`config.mk`:
```
export PLATFORM = asap7
export DESIGN_NAME = cfg_axil_write_seq
export DESIGN_NICKNAME = d
export VERILOG_FILES = /design/src/rtl/cfg_axil_write_seq.sv
export SDC_FILE = /design/constraint.sdc
export NUM_CORES = 1
export LEC_CHECK = 0
export BUFFER_PORTS_ARGS = -buffer_cell BUFx4_ASAP7_75t_R
export CAP_MARGIN = 20
export CELL_PAD_IN_SITES_DETAIL_PLACEMENT = 1
export CELL_PAD_IN_SITES_GLOBAL_PLACEMENT = 2
export CORE_MARGIN = 1
export CORE_UTILIZATION = 39
export CORNER = WC
export DETAILED_ROUTE_END_ITERATION = 10
export GPL_TIMING_DRIVEN = 0
export MAX_ROUTING_LAYER = M5
export PLACE_DENSITY = 0.95
export SETUP_SLACK_MARGIN = 15.0
export SLEW_MARGIN = 25
export SYNTH_ARGS = -nofsm -noshare
export SYNTH_HDL_FRONTEND = slang
export SYNTH_SLANG_ARGS = --single-unit
```
`constraint.sdc`:
```
# times in ps, capacitances in fF
create_clock -name clk -period 880 [get_ports clk]
set_input_delay 0 -clock clk [delete_from_list [all_inputs] [get_ports clk]]
set_output_delay 0 -clock clk [all_outputs]
set_load 2 [all_outputs]
```
`src/rtl/cfg_axil_write_seq.sv`:
```
// cfg_axil_write_seq: snapshots a register bank on start and replays the enabled
// words as single-beat AXI4-Lite writes to consecutive addresses, then reports done/error.
`default_nettype none

module cfg_axil_write_seq #(
    parameter int N_WORDS    = 16,
    parameter int ADDR_WIDTH = 32
) (
    input  logic                    clk,
    input  logic                    rst_n,
    input  logic                    start_i,
    input  logic [N_WORDS*32-1:0]   regs_i,
    input  logic [N_WORDS-1:0]      en_i,
    input  logic [ADDR_WIDTH-1:0]   base_addr_i,
    output logic                    busy_o,
    output logic                    done_o,
    output logic                    err_o,
    output logic [5:0]              err_idx_o,
    output logic                    awvalid_o,
    input  logic                    awready_i,
    output logic [ADDR_WIDTH-1:0]   awaddr_o,
    output logic [2:0]              awprot_o,
    output logic                    wvalid_o,
    input  logic                    wready_i,
    output logic [31:0]             wdata_o,
    output logic [3:0]              wstrb_o,
    input  logic                    bvalid_i,
    output logic                    bready_o,
    input  logic [1:0]              bresp_i
);

    localparam int IDX_W = (N_WORDS > 1) ? $clog2(N_WORDS) : 1;

    typedef enum logic [1:0] {
        S_IDLE   = 2'd0,
        S_ISSUE  = 2'd1,
        S_WAIT_B = 2'd2,
        S_DONE   = 2'd3
    } state_t;

    state_t                  state_q;
    logic [IDX_W-1:0]        idx_q;
    logic [31:0]             regs_snap_q [N_WORDS];
    logic [N_WORDS-1:0]      en_snap_q;
    logic                    busy_q;
    logic                    done_q;
    logic                    err_q;
    logic [5:0]              err_idx_q;
    logic                    awvalid_q;
    logic [ADDR_WIDTH-1:0]   awaddr_q;
    logic                    wvalid_q;
    logic [31:0]             wdata_q;
    logic                    bready_q;

    logic [IDX_W-1:0]        idx_inc;
    logic                    last_word;
    logic                    aw_done;
    logic                    w_done;
    logic                    advance;

    assign idx_inc   = idx_q + 1'b1;
    assign last_word = (idx_q == IDX_W'(N_WORDS - 1));
    // A channel counts as done once its valid has dropped or it handshakes this cycle.
    assign aw_done   = !awvalid_q || awready_i;
    assign w_done    = !wvalid_q  || wready_i;
    assign advance   = ((state_q == S_ISSUE) && !en_snap_q[idx_q]) ||
                       ((state_q == S_WAIT_B) && bvalid_i);

    always_ff @(posedge clk) begin
        if (!rst_n) begin
            state_q   <= S_IDLE;
            idx_q     <= '0;
            en_snap_q <= '0;
            for (int k = 0; k < N_WORDS; k++) begin
                regs_snap_q[k] <= '0;
            end
            busy_q    <= 1'b0;
            done_q    <= 1'b0;
            err_q     <= 1'b0;
            err_idx_q <= '0;
            awvalid_q <= 1'b0;
            awaddr_q  <= '0;
            wvalid_q  <= 1'b0;
            wdata_q   <= '0;
            bready_q  <= 1'b0;
        end else begin
            done_q <= 1'b0;
            case (state_q)
                S_IDLE: begin
                    if (start_i) begin
                        for (int k = 0; k < N_WORDS; k++) begin
                            regs_snap_q[k] <= regs_i[32*k +: 32];
                        end
                        en_snap_q <= en_i;
                        err_q     <= 1'b0;
                        err_idx_q <= '0;
                        idx_q     <= '0;
                        busy_q    <= 1'b1;
                        // Word 0 is presented straight from the inputs being snapshotted.
                        awvalid_q <= en_i[0];
                        wvalid_q  <= en_i[0];
                        awaddr_q  <= base_addr_i;
                        wdata_q   <= regs_i[31:0];
                        state_q   <= S_ISSUE;
                    end
                end
                S_ISSUE: begin
                    if (en_snap_q[idx_q]) begin
                        if (awvalid_q && awready_i) awvalid_q <= 1'b0;
                        if (wvalid_q && wready_i)   wvalid_q  <= 1'b0;
                        if (aw_done && w_done) begin
                            bready_q <= 1'b1;
                            state_q  <= S_WAIT_B;
                        end
                    end
                end
                S_WAIT_B: begin
                    if (bvalid_i) begin
                        bready_q <= 1'b0;
                        if ((bresp_i != 2'b00) && !err_q) begin
                            err_q     <= 1'b1;
                            err_idx_q <= 6'(idx_q);
                        end
                    end
                end
                S_DONE: begin
                    state_q <= S_IDLE;
                end
                default: begin
                    state_q <= S_IDLE;
                end
            endcase

            if (advance) begin
                if (last_word) begin
                    busy_q  <= 1'b0;
                    done_q  <= 1'b1;
                    state_q <= S_DONE;
                end else begin
                    idx_q     <= idx_inc;
                    awvalid_q <= en_snap_q[idx_inc];
                    wvalid_q  <= en_snap_q[idx_inc];
                    awaddr_q  <= awaddr_q + ADDR_WIDTH'(4);
                    wdata_q   <= regs_snap_q[idx_inc];
                    state_q   <= S_ISSUE;
                end
            end
        end
    end

    assign busy_o    = busy_q;
    assign done_o    = done_q;
    assign err_o     = err_q;
    assign err_idx_o = err_idx_q;
    assign awvalid_o = awvalid_q;
    assign awaddr_o  = awaddr_q;
    assign awprot_o  = 3'b000;
    assign wvalid_o  = wvalid_q;
    assign wdata_o   = wdata_q;
    assign wstrb_o   = 4'hF;
    assign bready_o  = bready_q;

endmodule

`default_nettype wire

```
==> key figures, run 1 <==
Status
  – Status: finished clean

Clock network
  – Worst-path clk slew: 26 ps
  – CTS HTree Levels: 2
  – Total clock sinks: 608
  – Clock Root Buffer: BUFx8
  – Cts bufs inserted: 37
  – CTS Buffer Depth: 3
  – CTS tree: built
  – Worst-Skew Late Latency: 145 ps

Timing
  – Maximum clock frequency: ~1.3 GHz
  – Count of pins over their slew limit: 0
  – Final Cycle Share: 85.5%
  – Max transition margin: 31.2%
  – RSZ-0062 raised after global routing: false
  – Setup TNS Final: 0 ps
  – Min cycle time layout: 752 ps
  – Final count of negative-setup-slack endpoints: 0
  – Tightest hold margin: 4.63 ps
  – Final Hold Fails: 0
  – Setup WS post-layout: 128 ps
  – Least-Margin Pin Slew: around 220 ps
  – Final Skew: 16.4 ps

Worst setup path
  – WP buf/inv: 4
  – Crit path required time: a little over 1000 ps
  – Delay-heaviest family, CP: simple AND/OR/NAND/NOR gates
  – Critical path data arrival time: 879 ps
  – Crit path depth: 11
  – Largest stage delay, worst path: 96 ps
  – CP Capture Type: flop
  – CP dominant cell by count: BUFx2
  – Critical path's slowest cell: NAND2x1
  – Crit-path cells: BUFx2 -> BUFx3 -> NOR3x1 -> NAND2x1 -> NAND2x1 -> BUFx2 -> AND3x1 -> OAI21x1 -> AO32x1 -> BUFx2 -> AO22x1
  – Critical path type: reg2reg
  – Critical path fanouts, max: 10
  – Startpoint Class: flop
  – FF-to-FF path depth: 11

Floorplan
  – Row count: 125
  – # IOs: 651
  – Die Height: 36.0 um
  – Core ar.: approximately 0.0011 mm^2
  – Starting density of the core: around two fifths
  – Chip width: about 36 um
  – Die area: 0.00129 mm^2

Synth
  – Mapped cell area: 450 um^2
  – Gate Count Post-Synth: ~3500
  – Top_reg_cell synth: DFFHQNx1
  – Ys Warns: 1
  – Flops & latches, synth: roughly 610
  – Sequential element share of the synthesized area: 39.4%
  – Synthesized area per cell: approximately 0.13 um^2
  – FFs w/ async S/R, synth: 0%
  – Synth cell types: 42

Place
  – Post-DP Area: 525 um^2
  – I/O Buffers: 640
  – DPL Wire Length: 14800 um
  – Pre-CTS WS: 196 ps
  – Final GP Congestion: between 0.7 and 0.8
  – Placed Cells: 4470

Power
  – Switching Power: 695 uW
  – Sw Ratio: a little under a third
  – Pwr Density: 3330 mW/mm^2
  – Power Internal: 1.50 mW
  – Leak pwr: 8940 nW
  – VDD IR max: 1.55 mV
  – Total power: 2.21 mW
  – Clock network power share: about a quarter
  – Seq pwr share: approximately 39%
  – Combinational Power Share: 37.5%

Global routing
  – First-pass GRT wire length: 27800 um
  – Vias in the first global route: ~40000
  – Global route total overflow: 0
  – GR Util M2: 38.7%
  – Most Crowded Layer GR: M2
  – M3 Use GR: between 30% and 40%
  – Largest net degree at the start of global routing: 23
  – M4 Usage GRT: 7.21%
  – All-layer global routing usage: 23.9%

Finish
  – Layout Cells excl Fill: ~6200
  – Area growth from synthesis to layout: 47.2%
  – Antenna cells: 0
  – Share of cells above drive strength 1: 70.5%
  – # nets final: 6442
  – Post-route cell area: 663 um^2
  – Fin util: between 50% and 60%

Route
  – Detailed Route WL: 24100 um
  – Final ANT Viol Nets: 0
  – Vias: approximately 50000
  – DR WL/cell: 3.88 um
  – DR pass1 iterations: 4
  – Vias/cell: 8.05
  – Initial DRC count: 1270
  – DRC viols: 0

Min path
  – Worst Hold Depth: 5
  – Min-Delay Path Class: in2reg

Job
  – Max cap viols: 0
==> synthesized netlist by cell type, types with 7 or more instances <==
cell type  count  area, um^2
BUFx2        824        60.1
DFFHQNx1     608         177
OA211x2      598        69.8
NAND2x1      542        47.4
INVx1        123        5.38
AO21x1       116        10.1
OA21x2       115        11.7
OR2x2         78        6.82
OR3x1         78        6.82
AO221x1       63        9.19
AND2x2        59        5.16
AO222x2       46        8.05
AO32x1        34        3.97
OAI21x1       33        3.85
AO22x1        32        4.20
OA22x2        28        4.08
NOR2x1        20        1.75
AND3x1        19        1.66
OAI22x1       18        2.62
AND4x1         8       0.816
AOI21x1        8       0.933
AOI211x1       7        1.22
AOI22x1        7        1.02
BUFx3          7       0.612
XNOR2x2        7        1.12
==> metal layers <==
layer / wire (um) / up-vias
M7: 0 / -
M6: 0 / 0
M5: 1280 / 0
M4: 3530 / 965
M3: 12200 / 5238
M2: 7110 / 27200
M1: - / 16600
==> worst reg2reg max path: cells and delay by family, from the launching register on <==
family                 cells  stage delay, ps
buffers and inverters      4             239
flip-flops                 1              82
AND/OR/NAND/NOR            4             295
AO/OA/AOI/OAI              3             123
==> sequential cells by signal, indices dropped and copies added, names as in the netlist <==
signal	flops
idx_q	4
regs_snap_q	512
wvalid_o	1
awvalid_o	1
wdata_o	32
bready_o	1
done_o	1
err_o	1
err_idx_o	4
state_q	2
awaddr_o	32
en_snap_q	16
busy_o	1
==> cells in the final DEF, fill, tap and decap left out, drive strengths merged, types with 18 or more instances in the layout <==
cell,Yosys,routed
AO22,32,32
OR2,80,80
AO222,46,46
DFFHQN,608,608
OAI22,18,18
AND2,60,60
INV,123,128
AO32,34,34
BUF,835,3212
AO221,63,63
AND3,19,19
OA211,598,598
OA21,115,115
OAI21,33,33
OR3,78,78
NOR2,20,20
NAND2,542,542
OA22,28,28
AO21,116,116
==> worst paths after layout <==
path | slack, ps | startpoint | to
hold reg to reg | 93 | busy_o$_SDFF_PN0_ | busy_o$_SDFF_PN0_
hold / removal | 5 | regs_i[72] | regs_snap_q[2][8]$_SDFFCE_PN0P_
setup reg to reg | 128 | idx_q[1]$_SDFF_PN0_ | wdata_o[22]$_SDFF_PN0_
setup / recovery | 128 | idx_q[1]$_SDFF_PN0_ | wdata_o[22]$_SDFF_PN0_
==> cells by family (layout without fill, tap and decap cells) <==
family	after synthesis	count (layout)	synth area share, %
AO/OA/AOI/OAI	1114	1114	29.5
buffers and inverters	958	3340	14.8
AND/OR/NAND/NOR	820	820	16.1
flip-flops	608	608	39.4
XOR/XNOR	8	8	0.288
other	2	9	0.0194
==> power by group through the flow <==
| stage | registers [mW] | clock network (mW) | logic, mW |
|---|---|---|---|
| after floorplan | 0.850 | 0 | 0.460 |
| after global placement | 0.867 | 0 | 0.622 |
| after detailed placement | 0.867 | 0 | 0.628 |
| after CTS | 0.848 | 0.509 | 0.710 |
| after global routing | 0.857 | 0.532 | 0.840 |
| final | 0.856 | 0.524 | 0.828 |
==> repair_timing <==
item | 4_1_cts | 5_1_grt
hold buffers | 910 | 768
setup buffers | 0 | 0
resized for setup | 0 | 0
endpoints found under the hold margin | 601 | 282
==> final cells by class <==
cell class	count	area, um^2
buffer	835	61.2
fill	8727	482
clock inverter	5	0.481
tap	313	9.13
clock buffer	59	14.7
timing repair buffer	2318	188
sequential	608	177
multi-input combinational	1942	206
inverter	123	5.38
tie	9	0.394
Note: power is estimated with default switching activity, not from simulation.
==> run 2, diff against run 1 <==
Settings changed: GPL_TIMING_DRIVEN 0 to not set, PLACE_DENSITY 0.95 to not set, PLACE_DENSITY_LB_ADDON set to 0.1.
==> key figures, run 2 (synthesis gave the netlist of run 1 again) <==
Timing
  – Final Skew: around 14 ps
  – Count of pins over their slew limit: 0
  – Min cycle time layout: between 700 and 800 ps
  – Final Hold Fails: 241
  – Least-Margin Pin Slew: 248 ps
  – Final count of negative-setup-slack endpoints: 0
  – Max transition margin: about 23%
  – Final Cycle Share: 87.9%
  – Setup TNS Final: 0 ps
  – Tightest hold margin: -48.6 ps
  – Maximum clock frequency: 1.29 GHz
  – RSZ-0062 raised after global routing: false
  – Setup WS post-layout: 106 ps

Clock network
  – CTS tree: built
  – Total clock sinks: between 600 and 700
  – Hold-fix buffers, CTS: approximately 750
  – Cts bufs inserted: 38
  – Worst-path clk slew: 25 ps
  – CTS Buffer Depth: 3
  – Clock Root Buffer: BUFx8
  – CTS HTree Levels: 2
  – Post-CTS Setup Inserts: 0
  – Worst-Skew Late Latency: 141 ps
  – Post-cts repair resize count: 0

Route
  – DRC viols: 0
  – Vias: 41100
  – Detailed Route WL: 16700 um
  – Final ANT Viol Nets: 0
  – Vias/cell: 7.51
  – Initial DRC count: 1053
  – DR pass1 iterations: 4
  – DR WL/cell: 3.05 um

Min path
  – Hold endpoint: regs_snap_q[8][12]$_SDFFCE_PN0P_
  – Worst hold start: regs_i[268]
  – Worst Hold Depth: 3
  – Min-Delay Path Class: in2reg

Floorplan
  – Starting density of the core: between 30% and 40%
  – Die area: 0.00129 mm^2
  – Die Height: between 30 and 40 um
  – Core ar.: 0.00114 mm^2
  – # IOs: 651
  – Chip width: ~36 um
  – Row count: 125

Global routing
  – Largest net degree at the start of global routing: 118
  – All-layer global routing usage: 17.9%
  – Vias in the first global route: 33400
  – Global route total overflow: 0
  – First-pass GRT wire length: 21700 um

Finish
  – Post-route cell area: 617 um^2
  – Area growth from synthesis to layout: 37.0%
  – Max reg flops: 512
  – Commonest non-fill, non-tap cell in the layout: BUFx2
  – Share of cells above drive strength 1: ~66%
  – Antenna cells: 0
  – Commonest non-fill, non-tap cells in the layout: 1708 x BUFx2, 640 x BUFx4, 605 x DFFHQNx1
  – # nets final: ~5700
  – Top reg by flops: regs_snap_q

Place
  – DPL Wire Length: about 11000 um
  – Final GP Congestion: just under 0.7
  – I/O Buffers: approximately 640
  – Pre-CTS WS: 163 ps
  – Post-DP Area: 470 um^2

Worst setup path
  – FF-to-FF path depth: 10
  – Critical path type: reg2reg
  – R2r startpoint: idx_q[2]$_SDFF_PN0_
  – CP Capture Type: flop
  – Critical path data arrival time: 888 ps
  – Crit path required time: 994 ps
  – Critical path fanouts, max: 23
  – Reg-to-reg endpoint: awaddr_o[26]$_SDFF_PN0_
  – Startpoint Class: flop
  – R2R setup slack: 106 ps

Status
  – Failing checks: hold timing
  – Status: finished, violations left

Job
  – Max cap viols: 0

Power
  – Pwr Density: 3330 mW/mm^2
  – VDD IR max: 1.60 mV
  – Leak pwr: 8140 nW
## run 2: changes by cell type in the layout (fill, tap and decap cells not counted), sizes merged
cell / delta
BUF: -743
CKINVDC: +1
INV: -1
## run 2: critical path, cell delays in order, from the launching register on
cell and delay, ps:
DFFHQNx2 165, INVx3 90, AND2x2 76, AOI221x1 45
AOI22x1 74, AND3x1 60, BUFx2 79, AO222x2 68
BUFx2 27, AND2x2 27, BUFx2 25
## run 2: report_power, final
group	internal [mW]	leakage, nW	switching [mW]
Clock	0.281	329	0.239
Combinational	0.396	6120	0.283
Sequential	0.779	1700	0.0665
Total	1.46	8140	0.589
## run 2: final cells by class
| class | instances | area [um^2] |
|---|---|---|
| inverters | 123 | 5.48 |
| tie cells | 9 | 0.394 |
| multi-input cells | 1942 | 206 |
| repair buffers | 2407 | 202 |
| flip-flops and latches | 608 | 177 |
| clock inverters | 5 | 0.656 |
| clock buffers | 62 | 15.2 |
| well taps | 313 | 9.13 |
| fillers | 8182 | 528 |
## run 2: worst max path at each step
| stage | start | cells past startpoint | end | slack (ps) |
|---|---|---|---|---|
| floorplan | awaddr_o[2]$_SDFF_PN0_ | 8 | awaddr_o[24]$_SDFF_PN0_ | 305 |
| global placement | idx_q[2]$_SDFF_PN0_ | 8 | wdata_o[21]$_SDFF_PN0_ | 176 |
| detailed placement | idx_q[2]$_SDFF_PN0_ | 7 | wdata_o[16]$_SDFF_PN0_ | 163 |
| CTS | idx_q[2]$_SDFF_PN0_ | 8 | wdata_o[16]$_SDFF_PN0_ | 128 |
| global route | idx_q[2]$_SDFF_PN0_ | 10 | awaddr_o[26]$_SDFF_PN0_ | 86 |
| finish | idx_q[2]$_SDFF_PN0_ | 10 | awaddr_o[26]$_SDFF_PN0_ | 106 |
## run 2: metrics by stage
stage | hold WS, ps | cells | total power, mW | utilization [%]
after CTS | -88.0 | 4518 | 1.95 | 47.3
final | -48.6 | 5469 | 2.05 | 53.9
after floorplan | 12.7 | 3517 | 1.31 | -
after global placement | 52.0 | 3690 | 1.38 | 41.0
after detailed placement | 52.8 | 3697 | 1.38 | 41.1
after global routing | -60.7 | 5469 | 2.11 | 53.9
## run 2: per-layer routing
| layer | up-vias | global-route usage [%] | wire (um) |
|---|---|---|---|
| M7 | - | - | 0 |
| M6 | 0 | - | 0 |
| M5 | 0 | 3.46 | 607 |
| M4 | 484 | 4.23 | 1520 |
| M3 | 2583 | 26.5 | 7980 |
| M2 | 22900 | 33.1 | 6560 |
| M1 | 15100 | - | - |
==> run 3, diff against run 2 <==
Clock period 880 ps to 920 ps, I/O delays scaled along.
==> key figures, run 3 (synthesis gave the netlist of run 1 again) <==
Floorplan
  – # IOs: 651
  – Row count: 125
  – Chip width: between 30 and 40 um
  – Die Height: between 30 and 40 um
  – Die area: 0.00129 mm^2
  – Core ar.: approximately 0.0011 mm^2
  – Starting density of the core: 39.3%

Clock network
  – CTS HTree Levels: 2
  – Worst-path clk slew: about 24 ps
  – Post-cts repair resize count: 0
  – CTS tree: built
  – Clock Root Buffer: BUFx8
  – Hold-fix buffers, CTS: 753
  – CTS Buffer Depth: 3
  – Cts bufs inserted: 38
  – Post-CTS Setup Inserts: 0
  – Total clock sinks: 608
  – Worst-Skew Late Latency: approximately 140 ps

Place
  – I/O Buffers: 641
  – DPL Wire Length: 11200 um
  – Post-DP Area: 470 um^2
  – Final GP Congestion: around 0.66

Global routing
  – Global route total overflow: 0
  – Largest net degree at the start of global routing: roughly 120
  – Vias in the first global route: 33200
  – First-pass GRT wire length: 21900 um
  – All-layer global routing usage: 18.1%

Worst setup path
  – Critical path data arrival time: roughly 890 ps
  – Largest stage delay, worst path: about 180 ps
  – Startpoint Class: flop
  – Crit-path cells: INVx3 -> AND2x2 -> AOI221x1 -> AOI22x1 -> AND3x1 -> BUFx3 -> AO222x2 -> BUFx2 -> AND2x2
  – Critical path's slowest cell: DFFHQNx3
  – R2R setup slack: roughly 140 ps
  – CP Capture Type: flop
  – Critical path fanouts, max: 29
  – Reg-to-reg endpoint: awaddr_o[26]$_SDFF_PN0_
  – WP buf/inv: 3
  – FF-to-FF path depth: 9
  – Delay-heaviest family, CP: buffers and inverters
  – CP dominant cell by count: AND2x2
  – Crit path required time: a little over 1000 ps
  – R2r startpoint: idx_q[0]$_SDFF_PN0_
  – Critical path type: reg2reg

Timing
  – Final Cycle Share: between 80% and 90%
  – Final Hold Fails: around 240
  – RSZ-0062 raised after global routing: false
  – Setup TNS Final: 0 ps
  – Count of pins over their slew limit: 0
  – Final count of negative-setup-slack endpoints: 0
  – Maximum clock frequency: 1.28 GHz
  – Max transition margin: 26.5%
  – Min cycle time layout: 783 ps
  – Least-Margin Pin Slew: about 240 ps
  – Final Skew: 15.1 ps
  – Tightest hold margin: -48.4 ps

Power
  – Leak pwr: between 7000 and 8000 nW
  – Total power: 1.96 mW
  – Pwr Density: between 3000 and 4000 mW/mm^2
  – VDD IR max: 1.64 mV

Finish
  – # nets final: 5666
  – Fin util: between 50% and 60%
  – # fillers: between 8000 and 9000
  – Commonest non-fill, non-tap cells in the layout: 1693 x BUFx2, 640 x BUFx4, 605 x DFFHQNx1
  – Max reg flops: 512
  – Antenna cells: 0
  – Commonest non-fill, non-tap cell in the layout: BUFx2
  – Share of cells above drive strength 1: 66.2%
  – Post-route cell area: approximately 610 um^2
  – Top reg by flops: regs_snap_q
  – Area growth from synthesis to layout: 35.9%

Route
  – Vias: approximately 41000
  – Detailed Route WL: 16900 um
  – Vias/cell: approximately 7.5
  – Initial DRC count: 1032
  – DRC viols: 0
  – Final ANT Viol Nets: 0
  – DR pass1 iterations: 4
  – DR WL/cell: 3.11 um

Job
  – Max cap viols: 0

Min path
  – Hold endpoint: regs_snap_q[3][6]$_SDFFCE_PN0P_
  – Min-Delay Path Class: in2reg
  – Worst hold start: regs_i[102]
  – Worst Hold Depth: 3

Status
  – Failing checks: hold timing
  – Status: finished, violations left
## run 3: cell count changes in the layout (fill, tap and decap cells not counted), moves of 4 or more
cell / delta
BUFx6f: -4
BUFx3: +4
BUFx12f: -6
BUFx2: -15
BUFx10: -8
## run 3: layout make-up
cell class                      count  area (um^2)  share of cell area [%]
Clock buffer                       60         15.0                    2.46
Timing Repair Buffer             2376          197                    32.2
Tie cell                            9        0.394                  0.0643
Sequential cell                   608          177                    29.0
Multi-Input combinational cell   1942          206                    33.7
Clock inverter                      9         1.01                   0.164
Tap cell                          313         9.13                    1.49
Inverter                          123         5.48                   0.896
## run 3: power by group
| group | total, mW | internal [mW] | switching, mW |
|---|---|---|---|
| Clock | 0.501 | 0.270 | 0.231 |
| Combinational | 0.651 | 0.371 | 0.273 |
| Sequential | 0.812 | 0.745 | 0.0650 |
## run 3: metal layers
| layer | GRT usage [%] | part of all wire, % | wire length, um | vias to the layer above |
|---|---|---|---|---|
| M7 | - | 0 | 0 | - |
| M6 | - | 0 | 0 | 0 |
| M5 | 3.15 | 3.3 | 555 | 0 |
| M4 | 4.03 | 9.2 | 1560 | 457 |
| M3 | 27.1 | 48 | 8150 | 2551 |
| M2 | 33.8 | 39 | 6630 | 23000 |
| M1 | - | - | - | 15100 |
## run 3: how the worst max path moves through the flow
stage,start,end,slack [ps],depth (start not counted)
2_1_floorplan,awaddr_o[2]$_SDFF_PN0_,awaddr_o[24]$_SDFF_PN0_,345,8
3_3_place_gp,idx_q[0]$_SDFF_PN0_,awaddr_o[7]$_SDFF_PN0_,195,8
3_5_place_dp,idx_q[0]$_SDFF_PN0_,awaddr_o[7]$_SDFF_PN0_,183,8
4_1_cts,idx_q[0]$_SDFF_PN0_,wdata_o[18]$_SDFF_PN0_,157,9
5_1_grt,idx_q[0]$_SDFF_PN0_,awaddr_o[10]$_SDFF_PN0_,121,9
6_report,idx_q[0]$_SDFF_PN0_,awaddr_o[26]$_SDFF_PN0_,137,9
## run 3: metrics by stage
step | worst slack (ps) | cells
floorplan | 345 | 3517
global placement | 195 | 3690
detailed placement | 183 | 3694
CTS | 157 | 4516
global route | 121 | 5440
finish | 137 | 5440
## run 3: worst reg2reg max path, delay by kind of cell (launching register included)
| kind | cells | stage delay, ps |
|---|---|---|
| compound gates | 3 | 199 |
| buf+inv | 3 | 195 |
| flops | 1 | 176 |
| simple gates | 3 | 186 |
